File: config.mk
export PLATFORM = asap7
export DESIGN_NAME = dmem_arbiter_flat
export DESIGN_NICKNAME = d
export VERILOG_FILES = /design/src/rtl/dmem_arbiter_if.sv /design/src/rtl/dmem_arbiter.sv /design/src/flat_wrapper.sv
export SDC_FILE = /design/constraint.sdc
export NUM_CORES = 1
export LEC_CHECK = 0
export ABC_AREA = 1
export BUFFER_PORTS_ARGS = -buffer_cell BUFx4_ASAP7_75t_R
export CAP_MARGIN = 15
export CORE_MARGIN = 1
export CORE_UTILIZATION = 30
export CORNER = TC
export CTS_BUF_LIST = BUFx4_ASAP7_75t_R
export DETAILED_ROUTE_END_ITERATION = 10
export PLACE_DENSITY = 0.67
export SKIP_LAST_GASP = 1
export SLEW_MARGIN = 30
export SYNTH_ARGS = -nofsm -noshare
export SYNTH_HDL_FRONTEND = slang
export SYNTH_SLANG_ARGS = --single-unit
File: constraint.sdc
# times in ps, capacitances in fF
create_clock -name clk -period 210 [get_ports clk]
set_input_delay 42 -clock clk [delete_from_list [all_inputs] [get_ports clk]]
set_output_delay 42 -clock clk [all_outputs]
set_load 0.5 [all_outputs]
File: src/rtl/dmem_arbiter_if.sv
// Bundles both requester ports and the memory-side bus of the data-memory arbiter.
// Latency: none, wires only.
// Backpressure: requesters hold req until ack; the memory side has a fixed latency and never stalls.
interface dmem_arbiter_if #(
    parameter int ADDR_W = 32,
    parameter int DATA_W = 32
);
    logic              req0;
    logic              we0;
    logic [ADDR_W-1:0] addr0;
    logic [DATA_W-1:0] wdata0;
    logic              ack0;
    logic [DATA_W-1:0] rdata0;

    logic              req1;
    logic              we1;
    logic [ADDR_W-1:0] addr1;
    logic [DATA_W-1:0] wdata1;
    logic              ack1;
    logic [DATA_W-1:0] rdata1;

    logic              mem_en;
    logic              mem_we;
    logic [ADDR_W-1:0] mem_addr;
    logic [DATA_W-1:0] mem_wdata;
    logic [DATA_W-1:0] mem_rdata;

    logic              busy;

    // Arbiter view: serves both requesters and drives the memory.
    modport master (
        input  req0, we0, addr0, wdata0,
        input  req1, we1, addr1, wdata1,
        input  mem_rdata,
        output ack0, rdata0, ack1, rdata1,
        output mem_en, mem_we, mem_addr, mem_wdata,
        output busy
    );

    // Requester and memory view.
    modport slave (
        output req0, we0, addr0, wdata0,
        output req1, we1, addr1, wdata1,
        output mem_rdata,
        input  ack0, rdata0, ack1, rdata1,
        input  mem_en, mem_we, mem_addr, mem_wdata,
        input  busy
    );
endinterface

File: src/rtl/dmem_arbiter.sv
// Round-robin arbiter sharing one fixed-latency data memory between the core (port 0) and a debug loader (port 1).
// Latency: request sampled at edge t -> MEM_LATENCY WAIT cycles, ack in cycle t+MEM_LATENCY+1, one access per MEM_LATENCY+2 cycles.
// Backpressure: a requester holds req until its one-cycle ack; the losing port simply waits, no preemption.
module dmem_arbiter #(
    parameter int ADDR_W      = 32,
    parameter int DATA_W      = 32,
    parameter int MEM_LATENCY = 2
) (
    input  logic           clk,
    input  logic           reset,
    dmem_arbiter_if.master bus
);

    typedef enum logic [1:0] {
        IDLE = 2'd0,
        WAIT = 2'd1,
        DONE = 2'd2
    } state_t;

    localparam logic [3:0] CNT_INIT = 4'(MEM_LATENCY - 1);

    state_t            state;
    state_t            state_nxt;
    logic [3:0]        cnt;
    logic              last_grant;
    logic              gnt;
    logic              sel_we;
    logic [ADDR_W-1:0] sel_addr;
    logic [DATA_W-1:0] sel_wdata;
    logic              grant_vld;
    logic              grant_port;
    logic [DATA_W-1:0] rdata0_q;
    logic [DATA_W-1:0] rdata1_q;

    // State register; reset abandons any access in flight without an ack.
    always_ff @(posedge clk) begin
        if (reset) begin
            state <= IDLE;
        end else begin
            state <= state_nxt;
        end
    end

    // Next state and grant choice; on a tie the port that did not win last time goes first.
    always_comb begin
        state_nxt  = state;
        grant_vld  = 1'b0;
        grant_port = 1'b0;
        case (state)
            IDLE: begin
                grant_vld = bus.req0 | bus.req1;
                if (bus.req0 && bus.req1) begin
                    grant_port = ~last_grant;
                end else begin
                    grant_port = bus.req1;
                end
                if (grant_vld) begin
                    state_nxt = WAIT;
                end
            end
            WAIT: begin
                if (cnt == 4'd0) begin
                    state_nxt = DONE;
                end
            end
            DONE:    state_nxt = IDLE;
            default: state_nxt = IDLE;
        endcase
    end

    // Latch the winner's command on the granting edge and count down the memory latency.
    always_ff @(posedge clk) begin
        if (reset) begin
            cnt        <= 4'd0;
            last_grant <= 1'b1;
            gnt        <= 1'b0;
            sel_we     <= 1'b0;
            sel_addr   <= '0;
            sel_wdata  <= '0;
        end else if (grant_vld) begin
            sel_we     <= grant_port ? bus.we1    : bus.we0;
            sel_addr   <= grant_port ? bus.addr1  : bus.addr0;
            sel_wdata  <= grant_port ? bus.wdata1 : bus.wdata0;
            gnt        <= grant_port;
            last_grant <= grant_port;
            cnt        <= CNT_INIT;
        end else if (state == WAIT && cnt != 4'd0) begin
            cnt <= cnt - 4'd1;
        end
    end

    // Capture read data in the last WAIT cycle; writes leave the port's rdata untouched.
    always_ff @(posedge clk) begin
        if (reset) begin
            rdata0_q <= '0;
            rdata1_q <= '0;
        end else if (state == WAIT && cnt == 4'd0 && !sel_we) begin
            if (gnt) begin
                rdata1_q <= bus.mem_rdata;
            end else begin
                rdata0_q <= bus.mem_rdata;
            end
        end
    end

    // Outputs decode straight from registers, so they are stable for the whole WAIT window.
    assign bus.mem_en    = (state == WAIT);
    assign bus.mem_we    = (state == WAIT) & sel_we;
    assign bus.mem_addr  = sel_addr;
    assign bus.mem_wdata = sel_wdata;
    assign bus.ack0      = (state == DONE) & ~gnt;
    assign bus.ack1      = (state == DONE) &  gnt;
    assign bus.busy      = (state != IDLE);
    assign bus.rdata0    = rdata0_q;
    assign bus.rdata1    = rdata1_q;

endmodule

File: src/flat_wrapper.sv
// flat-port wrapper written by rule: the top's interface ports become plain ports
module dmem_arbiter_flat 
#(
    parameter int ADDR_W      = 32,
    parameter int DATA_W      = 32,
    parameter int MEM_LATENCY = 2
)
  (clk, reset, bus_req0, bus_we0, bus_addr0, bus_wdata0, bus_req1, bus_we1, bus_addr1, bus_wdata1, bus_mem_rdata, bus_ack0, bus_rdata0, bus_ack1, bus_rdata1, bus_mem_en, bus_mem_we, bus_mem_addr, bus_mem_wdata, bus_busy);
  dmem_arbiter_if #(.ADDR_W(ADDR_W), .DATA_W(DATA_W)) bus_i ();
  input  logic clk;
  input  logic reset;
  input wire logic [$bits(bus_i.req0)-1:0] bus_req0;
  input wire logic [$bits(bus_i.we0)-1:0] bus_we0;
  input wire logic [$bits(bus_i.addr0)-1:0] bus_addr0;
  input wire logic [$bits(bus_i.wdata0)-1:0] bus_wdata0;
  input wire logic [$bits(bus_i.req1)-1:0] bus_req1;
  input wire logic [$bits(bus_i.we1)-1:0] bus_we1;
  input wire logic [$bits(bus_i.addr1)-1:0] bus_addr1;
  input wire logic [$bits(bus_i.wdata1)-1:0] bus_wdata1;
  input wire logic [$bits(bus_i.mem_rdata)-1:0] bus_mem_rdata;
  output wire logic [$bits(bus_i.ack0)-1:0] bus_ack0;
  output wire logic [$bits(bus_i.rdata0)-1:0] bus_rdata0;
  output wire logic [$bits(bus_i.ack1)-1:0] bus_ack1;
  output wire logic [$bits(bus_i.rdata1)-1:0] bus_rdata1;
  output wire logic [$bits(bus_i.mem_en)-1:0] bus_mem_en;
  output wire logic [$bits(bus_i.mem_we)-1:0] bus_mem_we;
  output wire logic [$bits(bus_i.mem_addr)-1:0] bus_mem_addr;
  output wire logic [$bits(bus_i.mem_wdata)-1:0] bus_mem_wdata;
  output wire logic [$bits(bus_i.busy)-1:0] bus_busy;
  assign bus_i.req0 = bus_req0;
  assign bus_i.we0 = bus_we0;
  assign bus_i.addr0 = bus_addr0;
  assign bus_i.wdata0 = bus_wdata0;
  assign bus_i.req1 = bus_req1;
  assign bus_i.we1 = bus_we1;
  assign bus_i.addr1 = bus_addr1;
  assign bus_i.wdata1 = bus_wdata1;
  assign bus_i.mem_rdata = bus_mem_rdata;
  assign bus_ack0 = bus_i.ack0;
  assign bus_rdata0 = bus_i.rdata0;
  assign bus_ack1 = bus_i.ack1;
  assign bus_rdata1 = bus_i.rdata1;
  assign bus_mem_en = bus_i.mem_en;
  assign bus_mem_we = bus_i.mem_we;
  assign bus_mem_addr = bus_i.mem_addr;
  assign bus_mem_wdata = bus_i.mem_wdata;
  assign bus_busy = bus_i.busy;
  dmem_arbiter #(.ADDR_W(ADDR_W), .DATA_W(DATA_W), .MEM_LATENCY(MEM_LATENCY)) u_core (.clk(clk), .reset(reset), .bus(bus_i));
endmodule
; Word level (Yosys, flattened, before mapping)
; Index checks and enable logic that the tools add are counted.
[totals]
register_bits = 137
output_inout_bits = 133
wordCells = 46
[classes]
add_sub_neg = 1
n_eq_ne = 4
muxes = 11
bitwise = 6
reduce_logical = 14
[op_table]
columns = cell, count
row1 = 32-bit two-way mux, 2
row2 = 1-bit two-way mux, 6
row3 = 2-bit AND reduction, 3
row4 = 1-bit logical AND, 4
row5 = 4-bit logical NOT, 1
row6 = 2-bit two-way mux, 2
row7 = "2-bit by 1-bit inequality test with 1-bit output, second input constant", 2
row8 = 2-bit case mux with 2 select lines, 1
row9 = 2-bit nonzero test, 2
row10 = 4-bit nonzero test, 1
row11 = "4-bit by 1-bit subtractor with 4-bit output, second input constant", 1
row12 = 1-bit AND, 3
row13 = "2-bit by 1-bit == test with 1-bit output, second input constant", 1
row14 = "2-bit == test, second input constant", 1
row15 = 2-bit logical NOT, 1
row16 = 1-bit NOT, 2
row17 = 2-bit OR reduction, 1
row18 = 1-bit logical NOT, 1
row19 = 1-bit OR, 1

; Longest topological paths before layout
; Gate-level depths: netlist of run 1.
[logic_depth]
word_depth = 4
depth_mapped = 8

; Least setup slack after synthesis of run 1
; Ideal clock, no wire load.
[synth_timing]
path_type = register to register
startpoint = register u_core.state[1]
endpoint = register u_core.rdata1_q[10] (netlist: u_core.bus.rdata1[10])
setup_time_ps = 20.6
arrival_time_ps = 220.6
slack_ps = -31.2
path_stages_with_launch = 7
n_path_buf = 1
period_less_slack_ps = 241.2
cell_sequence = DFFHQNx1 > INVx1 > NOR3x1 > NAND3x2 > BUFx4f > OAI21x1 > NOR2x1
[synth_via]
elab_chain_len = 4
[synth_rtl]
columns = element, line
row1 = "start, declared", dmem_arbiter.sv:22  ; state_t state;
row2 = "start signal, assigned", dmem_arbiter.sv:40  ; state <= state_nxt;
row3 = 2-bit by 1-bit == test with 1-bit output, dmem_arbiter.sv:97  ; end else if (state == WAIT && cnt == 4'd0 && !sel_we) begin
row4 = 1-bit logical AND (2 in a row), dmem_arbiter.sv:97
row5 = 2-bit AND reduction (no source line), --
row6 = "end signal, assigned", dmem_arbiter.sv:99  ; rdata1_q <= bus.mem_rdata;
row7 = "end, declared", dmem_arbiter.sv:33  ; logic [DATA_W-1:0] rdata1_q;
; Every way passes these cells.
; A chain may end at the register's enable or synchronous reset.

; Final worst setup path of run 1
[layout_timing]
startpoint = register u_core.state[1]
endpoint = register u_core.sel_addr[31] (netlist: u_core.bus.mem_addr[31])
[layout_via]
elab_chain_len = 3
[layout_rtl]
columns = element, line
row1 = 2-bit logical NOT *, dmem_arbiter.sv:49  ; case (state)
row2 = 1-bit two-way mux, dmem_arbiter.sv:49
row3 = 32-bit two-way mux, dmem_arbiter.sv:82  ; sel_addr <= grant_port ? bus.addr1 : bus.addr0;
row4 = "end signal, assigned", dmem_arbiter.sv:82
row5 = "end, declared", dmem_arbiter.sv:28  ; logic [ADDR_W-1:0] sel_addr;
; Every way passes the cells marked *; elsewhere a longest branch is shown, timed or not.

==> impl_metrics.csv, run 1 <==
group,metric,value,unit
grt,grt_pass1_wl,4.77,mm
synth,ys_dominant_reg_cell,"DFFHQNx1",
flow_run,drv_cap,0,
clock_tree,clock-root-buffer,"BUFx4",
clock_tree,clock_latency,77,ps
floorplanning,dieHeight,20.3,um
final_layout,n_antenna_cell,0,
grt,track_usage,9.11,%
clock_tree,clk_pin_slew_worst_paths,31,ps
status,violations,"negative setup slack",
setup_path,r2r-start,"u_core.state[1]",
worst_hold_path,hold_depth,4,
setup_path,start_kind,"flop",
place,hpwlAfterDp,2.05,mm
pwr,max-vdd-ir-drop,0.00448,V
synth,synth_cell_type_count,25,
sta,max_slew.worst_pin.slew,49.2,ps
place,place_area,138,um^2
synth,synth_fa_ha_area_share,0,%
floorplanning,core-area,331,um^2
worst_hold_path,hold_end,"u_core.bus.rdata0[3]",
clock_tree,clock_sinks,137,
grt,grt.overflow.total,0,
final_layout,fin_area,179,um^2
setup_path,critPathMaxStageDelay,66,ps
drt,wire_per_inst,2.03,um
final_layout,fin_util,54.2,%
setup_path,end_kind,"flop",
synth,synth_nets,974,
pwr,total_leakage_power,0.202,uW
clock_tree,cts_htree_levels,4,
final_layout,fin_nets,1635,
setup_path,reg2regPathDepth,9,
setup_path,r2r_setup_slack,-54,ps
floorplanning,dieArea,414,um^2
sta,finalSetupViolations,171,
grt,grt_max_degree,25,
clock_tree,cts_buffers,17,
sta,fmax,3790,MHz
drt,drt_wl_total,3.28,mm
worst_hold_path,worstHoldStart,"bus_mem_rdata[3]",
sta,fin_ws,-53.8,ps
sta,fin_crit,264,ps
drt,via_per_inst,5.83,
worst_hold_path,min_path_type,"in -> reg",
synth,ys_seq_area_share,39.6,%
synth,synthesis.area,101,um^2
drt,drtIter0Drc,85,
place,portBuffers,298,
drt,ant_nets,0,
synth,synth_comb_area_leader,"simple AND/OR/NAND/NOR gates",
synth,synthCells,808,
floorplanning,initial_utilization,30.5,%
drt,route.layer.m2.wl,1.22,mm
drt,via_count,9426,
sta,finalMaxSlewViolations,0,
setup_path,r2r_end,"u_core.bus.mem_addr[31]",
status,status,"finished, violations left",
synth,async_flop_share,0,%
setup_path,cp_max_fo,6,
setup_path,required,274,ps
floorplanning,die_x,20.3,um
sta,rsz0062_at_grt,"true",
setup_path,critPathKind,"reg -> reg",
synth,synthSimpleGateAreaFrac,25.3,%
sta,hold_viol,0,
synth,ys_warn_count,1,
synth,synthXorXnorAreaFrac,0,%
pwr,power.density,13800,mW/mm^2
setup_path,worst_path_max_delay_cell,"DFFHQNx1",
setup_path,cp.arrival,327,ps
sta,finalCritPeriodShare,126,%
grt,grt_pass1_vias,9140,
synth,ys_ff_latch,137,
synth,synth_compound_area_share,23.6,%
sta,skew,5.49,ps
final_layout,drive_gt1_share,58.2,%
drt,dr_wl_m3,1.48,mm
place,place.gp.congestion,0.563,
final_layout,synthToLayoutAreaGrowth,77.7,%
setup_path,path_cells,"BUFx3, NAND2x2, NOR2x2, BUFx6f, AND2x6, BUFx12f, BUFx12f, OAI21x1, OAI21x1",
drt,first_pass_iters,3,
floorplanning,core.rowCount,67,
sta,slew_headroom,84.6,%
synth,syn_avg_cell_area,0.125,um^2
clock_tree,cts_tree,"built",
floorplanning,pin_count,299,
clock_tree,cts_max_path_buffers,2,
drt,drc_errors,0,
drt,dr_wl_m4,458,um
## synth_stat cells (4+ instances only)
library cell  instances  area share [%]
AND2x2               65             5.6
DFFHQNx1            137              40
BUFx2                13            0.94
BUFx12f               6             1.6
OAI21x1             196              23
BUFx3                 7            0.61
NAND2x1              68             5.9
AND3x1                4            0.35
NOR2x2                4            0.58
BUFx4f               16             1.8
NOR2x1              134              12
INVx1               137             5.9
## worst max path at each step
stage	from	endpoint	slack, ps	cells past startpoint
2_1_floorplan	u_core.state[0]	u_core.gnt	-24	6
3_3_place_gp	u_core.state[1]	u_core.cnt[3]	-21	6
3_5_place_dp	u_core.state[1]	u_core.cnt[3]	-25	6
4_1_cts	u_core.state[0]	bus_ack1	-56	4
5_1_grt	u_core.state[1]	bus_ack0	-65	4
6_report	u_core.state[1]	u_core.bus.mem_addr[31]	-54	9
## sequential cells by signal, summed over array words and instances, names as in the netlist
name,cells
u_core.bus.mem_addr,32
u_core.bus.mem_wdata,32
u_core.bus.rdata0,32
u_core.bus.rdata1,32
u_core.cnt,4
u_core.gnt,1
u_core.last_grant,1
u_core.sel_we,1
u_core.state,2
## cells in the final DEF, fill, tap and decap left out
master        count
AND2x2           54
INVx4             2
BUFx3           149
NOR3x2            1
NAND3x2           2
BUFx16f           3
AND2x6            1
BUFx6f           72
AND2x4           12
NAND2x1          44
BUFx24            3
AO21x1            2
NAND2x2          25
CKINVDCx5p33      1
OA21x2            1
NOR2x2            4
INVx1            97
BUFx4f          101
AOI211x1          1
INVx6             5
INVx5             4
AOI21x1           3
AO22x2            1
OR3x1             2
BUFx2           168
NOR2x1          134
DFFHQNx1        136
BUFx12f          27
INVx3             7
DFFHQNx2          1
AND3x1            4
BUFx4           182
OAI21x1         196
INVx2            37
## power breakdown
group / internal (uW) / switching, uW
registers: 885 / 34.0
logic: 600 / 422
clock network: 186 / 345
total: 1670 / 802
## critical path, delay by kind of cell (launching register included)
family,cells,cell delay [ps]
AOI/OAI and AO/OA,2,28
and+or+nand+nor,3,65
buffers and inverters,4,87
DFF,1,66
## layer usage
metal	GRT usage [%]	vias to the layer above	part of all wire, %
M2	20.3	4874	37
M3	17.1	646	45
M4	4.98	120	14
M6	0	0	0
M5	2.34	0	3.5
M1	-	3786	-
M7	0	-	0
## cells by family after synthesis
family                 after synthesis
buffers and inverters              185
AND/OR/NAND/NOR                    282
AO/OA/AOI/OAI                      204
flip-flops                         137
## cell type report
cell class	instances	area (um^2)
flip-flops and latches	137	40.0
fillers	1491	152
clock buffers	17	1.74
inverters	138	6.72
clock inverters	15	1.68
well taps	134	3.91
multi-input cells	487	51.7
repair buffers	688	73.8
## metrics by stage
| step | hold WS (ps) | TNS [ps] | power [uW] | cells | worst slack, ps |
|---|---|---|---|---|---|
| 3_3_place_gp | 66.5 | -1866 | 1630 | 1250 | -20.6 |
| 6_report | 6.18 | -5259 | 2470 | 1616 | -53.8 |
| 2_1_floorplan | 36.7 | -2423 | 1350 | 808 | -24.1 |
| 5_1_grt | 0.194 | -7303 | 2550 | 1616 | -64.6 |
| 3_5_place_dp | 67.0 | -2176 | 1630 | 1250 | -25.4 |
| 4_1_cts | 1.44 | -5454 | 2380 | 1549 | -56.4 |
## repair_timing
action / CTS / global route
cloned: 21 / 6
hold buffers: 164 / 4
endpoints found under the hold margin: 130 / 6
setup endpoints to repair: 266 / 269
setup buffers: 82 / 65
gates resized for setup: 250 / 94
pin swaps: 11 / 17
Power figures use the tool's default switching activity.
==> run 2, diff against run 1 <==
Settings changed: BUFFER_PORTS_ARGS -buffer_cell BUFx4_ASAP7_75t_R to not set, DONT_BUFFER_PORTS set to 1, PLACE_DENSITY 0.67 to 0.59.
==> impl_metrics.csv, run 2 (synthesized netlist as in run 1, its figures left out) <==
group,metric,value,unit
setup_path,start_kind,"flop",
drt,drc_errors,0,
setup_path,r2r_setup_slack,-54,ps
grt,grt_pass1_wl,4.22,mm
grt,grt_pass1_vias,7686,
sta,whs,-13.7,ps
setup_path,r2r-start,"u_core.state[0]",
final_layout,drive_gt1_share,55.4,%
worst_hold_path,worstHoldStart,"bus_addr0[20]",
drt,ant_nets,0,
grt,gr-usage-m3,15.3,%
clock_tree,clock_latency,77,ps
pwr,total_leakage_power,0.162,uW
grt,grt_max_degree,27,
floorplanning,die_x,20.3,um
grt,grt.overflow.total,0,
floorplanning,core-area,331,um^2
setup_path,cp_num_buf_inv,4,
drt,drtIter0Drc,98,
final_layout,fin_nets,1520,
final_layout,fin_util,49.2,%
floorplanning,dieArea,414,um^2
setup_path,end_kind,"output port",
setup_path,critPathMaxStageDelay,66,ps
grt,busiest_layer,"M2",
pwr,max-vdd-ir-drop,0.00415,V
place,place.gp.congestion,0.561,
clock_tree,cts_max_path_buffers,2,
sta,rsz0062_at_grt,"true",
setup_path,crit_cells,6,
grt,track_usage,8.23,%
sta,slew_headroom,76.6,%
worst_hold_path,hold_depth,3,
setup_path,required,168,ps
setup_path,cp.arrival,227,ps
clock_tree,clock_sinks,137,
sta,finalSetupViolations,139,
sta,max_slew.worst_pin.slew,75.0,ps
drt,drt_wl_total,3.45,mm
setup_path,r2r_end,"u_core.bus.mem_wdata[10]",
final_layout,synthToLayoutAreaGrowth,61.5,%
setup_path,path_cells,"BUFx6f, BUFx6f, INVx4, NAND2x2, BUFx6f, NOR2x2",
floorplanning,core.rowCount,67,
floorplanning,initial_utilization,30.5,%
sta,fin_ws,-58.5,ps
drt,via_per_inst,6.22,
status,status,"finished, violations left",
floorplanning,dieHeight,20.3,um
final_layout,fillers,1329,
setup_path,critPathKind,"reg -> out",
sta,hold_viol,12,
clock_tree,clock-root-buffer,"BUFx4",
sta,finalCritPeriodShare,128,%
drt,wire_per_inst,2.30,um
sta,fmax,3720,MHz
clock_tree,cts_buffers,17,
setup_path,reg2regPathDepth,9,
grt,m4_usage,5.23,%
sta,fin_crit,269,ps
flow_run,drv_cap,0,
sta,finalMaxSlewViolations,0,
final_layout,layout.cells.non_filler,1501,
worst_hold_path,hold_end,"u_core.bus.mem_addr[20]",
setup_path,cp_max_fo,3,
sta,skew,5.29,ps
floorplanning,pin_count,299,
drt,first_pass_iters,4,
place,dpl.cell_count,945,
setup_path,critPathTopFamily,"flip-flops",
place,hpwlAfterDp,1.78,mm
final_layout,final_common_cell,"BUFx2",
grt,use_m2,17.5,%
worst_hold_path,min_path_type,"in -> reg",
sta,tns,-5544,ps
drt,via_count,9340,
pwr,power.density,14000,mW/mm^2
final_layout,final_cell_mix,"BUFx2 (459), OAI21x1 (196), DFFHQNx1 (136)",
place,portBuffers,0,
setup_path,worst_path_max_delay_cell,"DFFHQNx2",
setup_path,critPathMostFrequentCell,"BUFx6f",
clock_tree,cts_tree,"built",
clock_tree,clk_pin_slew_worst_paths,24,ps
final_layout,n_antenna_cell,0,
status,violations,"negative hold slack, negative setup slack",
clock_tree,cts_htree_levels,4,
-- run 2: worst max-delay path by stage --
stage                          from               endpoint  slack [ps]
floorplan           u_core.state[0]             u_core.gnt         -24
global placement    u_core.state[1]  u_core.bus.rdata0[10]         -23
detailed placement    u_core.cnt[2]  u_core.bus.rdata0[25]         -24
CTS                 u_core.state[0]             bus_mem_we         -70
global route        u_core.state[0]             bus_mem_we         -71
finish              u_core.state[0]             bus_mem_we         -59
-- run 2: worst min-delay path, delay by kind of cell --
family                 cells  cell delay (ps)
AO/OA/AOI/OAI              1               10
buffers and inverters      1               16
AND/OR/NAND/NOR            1               11
-- run 2: power breakdown --
group          leakage, uW  internal, uW  switching [uW]
sequential          0.0307           885            34.9
clock              0.00334           186             309
combinational        0.128           447             419
total                0.162          1520             763
-- run 2: timing repair --
| item | CTS | global route |
|---|---|---|
| setup buffers | 32 | 10 |
| hold buffers | 208 | 251 |
| gates cloned | 30 | 3 |
| pin swaps | 12 | 21 |
| gates resized for setup | 189 | 68 |
| endpoints found under the setup margin | 140 | 142 |
| hold endpoints to repair | 134 | 97 |
-- run 2: final cells by class --
| class | instances | area [um^2] | share of cell area, % |
|---|---|---|---|
| Multi-Input combinational cell | 488 | 57.1 | 35.0 |
| Timing Repair Buffer | 571 | 52.8 | 32.4 |
| Sequential cell | 137 | 40.0 | 24.5 |
| Inverter | 138 | 6.25 | 3.84 |
| Tap cell | 134 | 3.91 | 2.40 |
| Clock buffer | 19 | 1.94 | 1.19 |
| Clock inverter | 13 | 0.991 | 0.608 |
| Timing Repair inverter | 1 | 0.0875 | 0.0537 |
-- run 2: metrics by stage --
stage | hold WS (ps) | setup WS [ps] | area [um^2] | total power, uW
after floorplan | 36.7 | -24.1 | 102 | 1350
after global placement | 38.5 | -22.9 | 106 | 1400
after detailed placement | 38.3 | -24.5 | 106 | 1400
after CTS | -22.6 | -70.1 | 141 | 2160
after global routing | -20.7 | -71.2 | 163 | 2350
final | -13.7 | -58.5 | 163 | 2280
-- run 2: layer usage --
metal,vias to the layer above,wire length [um]
M7,-,0
M6,0,0
M5,0,169
M4,160,485
M3,762,1670
M2,4861,1120
M1,3557,-
==> run 3, diff against run 2 <==
==> constraint.sdc (replaced) <==
# times in ps, capacitances in fF
create_clock -name clk -period 210 [get_ports clk]
set_input_delay 21 -clock clk [delete_from_list [all_inputs] [get_ports clk]]
set_output_delay 21 -clock clk [all_outputs]
set_load 0.5 [all_outputs]
==> impl_metrics.csv, run 3 (synthesized netlist as in run 1, its figures left out) <==
group,metric,value,unit
status,status,"finished, violations left",
status,violations,"negative hold slack, negative setup slack",
drt,drt_wl_total,2.93,mm
place,dpl.cell_count,949,
setup_path,cp.arrival,317,ps
drt,wire_per_inst,2.03,um
flow_run,drv_cap,0,
sta,tns,-4351,ps
sta,slew_headroom,58.6,%
sta,fin_crit,252,ps
sta,fmax,3970,MHz
drt,dr_wl_m4,454,um
drt,via_count,8732,
grt,grt_max_degree,43,
clock_tree,cts_buffers,17,
sta,rsz0062_at_grt,"true",
setup_path,reg2regPathDepth,7,
place,hpwlAfterDp,1.80,mm
setup_path,critPathMaxStageDelay,69,ps
setup_path,startpoint,"u_core.state[0]",
floorplanning,die_x,20.3,um
clock_tree,cts_max_path_buffers,2,
clock_tree,cts_htree_levels,4,
drt,dr_wl_m3,1.31,mm
final_layout,n_antenna_cell,0,
drt,first_pass_iters,4,
floorplanning,initial_utilization,30.5,%
setup_path,cp-endpoint,"u_core.bus.rdata0[29]",
final_layout,regArea,40.0,um^2
final_layout,fin_util,45.2,%
floorplanning,dieArea,414,um^2
pwr,total_leakage_power,0.135,uW
drt,drc_errors,0,
floorplanning,pin_count,299,
setup_path,end_kind,"flop",
grt,track_usage,7.12,%
grt,grt.overflow.total,0,
pwr,max-vdd-ir-drop,0.00442,V
final_layout,drive_gt1_share,50.2,%
sta,finalSetupViolations,139,
final_layout,final_cell_mix,"BUFx2 (440), OAI21x1 (196), DFFHQNx1 (136)",
worst_hold_path,min_path_type,"in -> reg",
final_layout,multiInputGateArea,51.5,um^2
grt,grt_pass1_vias,7141,
setup_path,critPathKind,"reg -> reg",
sta,fin_ws,-41.6,ps
setup_path,worst_path_max_delay_cell,"DFFHQNx2",
sta,finalCritPeriodShare,120,%
clock_tree,cts_tree,"built",
setup_path,start_kind,"flop",
setup_path,critPathMostFrequentCell,"BUFx6f",
setup_path,r2r_setup_slack,-42,ps
clock_tree,clock_sinks,137,
final_layout,fin_nets,1461,
setup_path,path_cells,"BUFx6f, BUFx6f, NOR3x2, NAND3x2, BUFx12f, AND2x2, NOR2x1",
setup_path,r2r-start,"u_core.state[0]",
drt,route.layer.m2.wl,1.04,mm
clock_tree,clk_pin_slew_worst_paths,29,ps
pwr,power.total,2180,uW
setup_path,cp_max_fo,19,
sta,max_slew.worst_pin.slew,133,ps
sta,finalMaxSlewViolations,0,
final_layout,layout.cells.non_filler,1442,
final_layout,final_common_cell,"BUFx2",
place,place.gp.congestion,0.566,
drt,ant_nets,0,
drt,drtIter0Drc,104,
setup_path,required,276,ps
clock_tree,clock-root-buffer,"BUFx4",
sta,skew,5.44,ps
pwr,power.density,14600,mW/mm^2
drt,via_per_inst,6.06,
drt,top_layer,"M5",
final_layout,synthToLayoutAreaGrowth,48.4,%
clock_tree,clock_latency,78,ps
setup_path,r2r_end,"u_core.bus.rdata0[29]",
floorplanning,core-area,331,um^2
sta,whs,-37.9,ps
place,portBuffers,0,
floorplanning,core.rowCount,67,
grt,grt_pass1_wl,3.73,mm
floorplanning,dieHeight,20.3,um
sta,hold_viol,63,
final_layout,fillers,1332,
[run 3: changes by cell type in the layout (fill, tap and decap cells not counted), moves of 9 or more]
cell and delta:
BUFx12f -23, NOR2x1 +9, AND2x2 +47, NAND2x2 -35, AND2x4 -47, NOR2x2 -9, NAND2x1 +35, BUFx2 -19
BUFx6f -12
[run 3: report_power, final]
part / internal [uW] / leakage, uW / total, uW / switching (uW)
combinational: 330 / 0.100 / 687 / 358
clock: 201 / 0.00439 / 578 / 377
sequential: 884 / 0.0307 / 915 / 30.3
[run 3: per-stage QoR]
step                instance area [um^2]  setup WS (ps)
global placement                     106          -23.2
finish                               150          -41.6
detailed placement                   106          -24.7
CTS                                  128          -29.7
global route                         150          -45.4
floorplan                            102          -24.1
[run 3: worst max-delay path: cells and delay by family, from the launching register on]
kind | cells | cell delay (ps)
buffers and inverters | 3 | 72
flip-flops | 1 | 69
AND/OR/NAND/NOR | 4 | 90
[run 3: worst min path at each step]
stage / startpoint / end / slack [ps] / cells past startpoint
2_1_floorplan: reset / u_core.cnt[0] / 16 / 1
5_1_grt: bus_addr1[21] / u_core.bus.mem_addr[21] / -46 / 3
6_report: bus_wdata1[27] / u_core.bus.mem_wdata[27] / -38 / 3
3_3_place_gp: reset / u_core.cnt[0] / 18 / 1
4_1_cts: reset / u_core.cnt[0] / -71 / 1
3_5_place_dp: reset / u_core.cnt[0] / 18 / 1
[run 3: per-layer routing]
metal / global-route usage (%) / up-vias
M1: - / 3439
M6: 0 / 0
M4: 4.45 / 139
M3: 12.2 / 712
M7: 0 / -
M5: 2.68 / 0
M2: 16.1 / 4442
[run 3: repair_timing]
item,4_1_cts,5_1_grt
pin swaps,1,15
setup buffers,7,5
endpoints found under the hold margin,137,135
hold buffers,199,241
setup endpoints to repair,139,139
gates cloned,3,6
resized for setup,29,55
[run 3: area by class of cell]
| class | count | area share (%) |
|---|---|---|
| multi-input combinational | 487 | 34.4 |
| timing repair buffer | 513 | 28.6 |
| sequential | 137 | 26.7 |
| inverter | 138 | 4.19 |
| tap | 134 | 2.61 |
| clock inverter | 15 | 2.29 |
| clock buffer | 17 | 1.16 |
| timing repair inverter | 1 | 0.0584 |
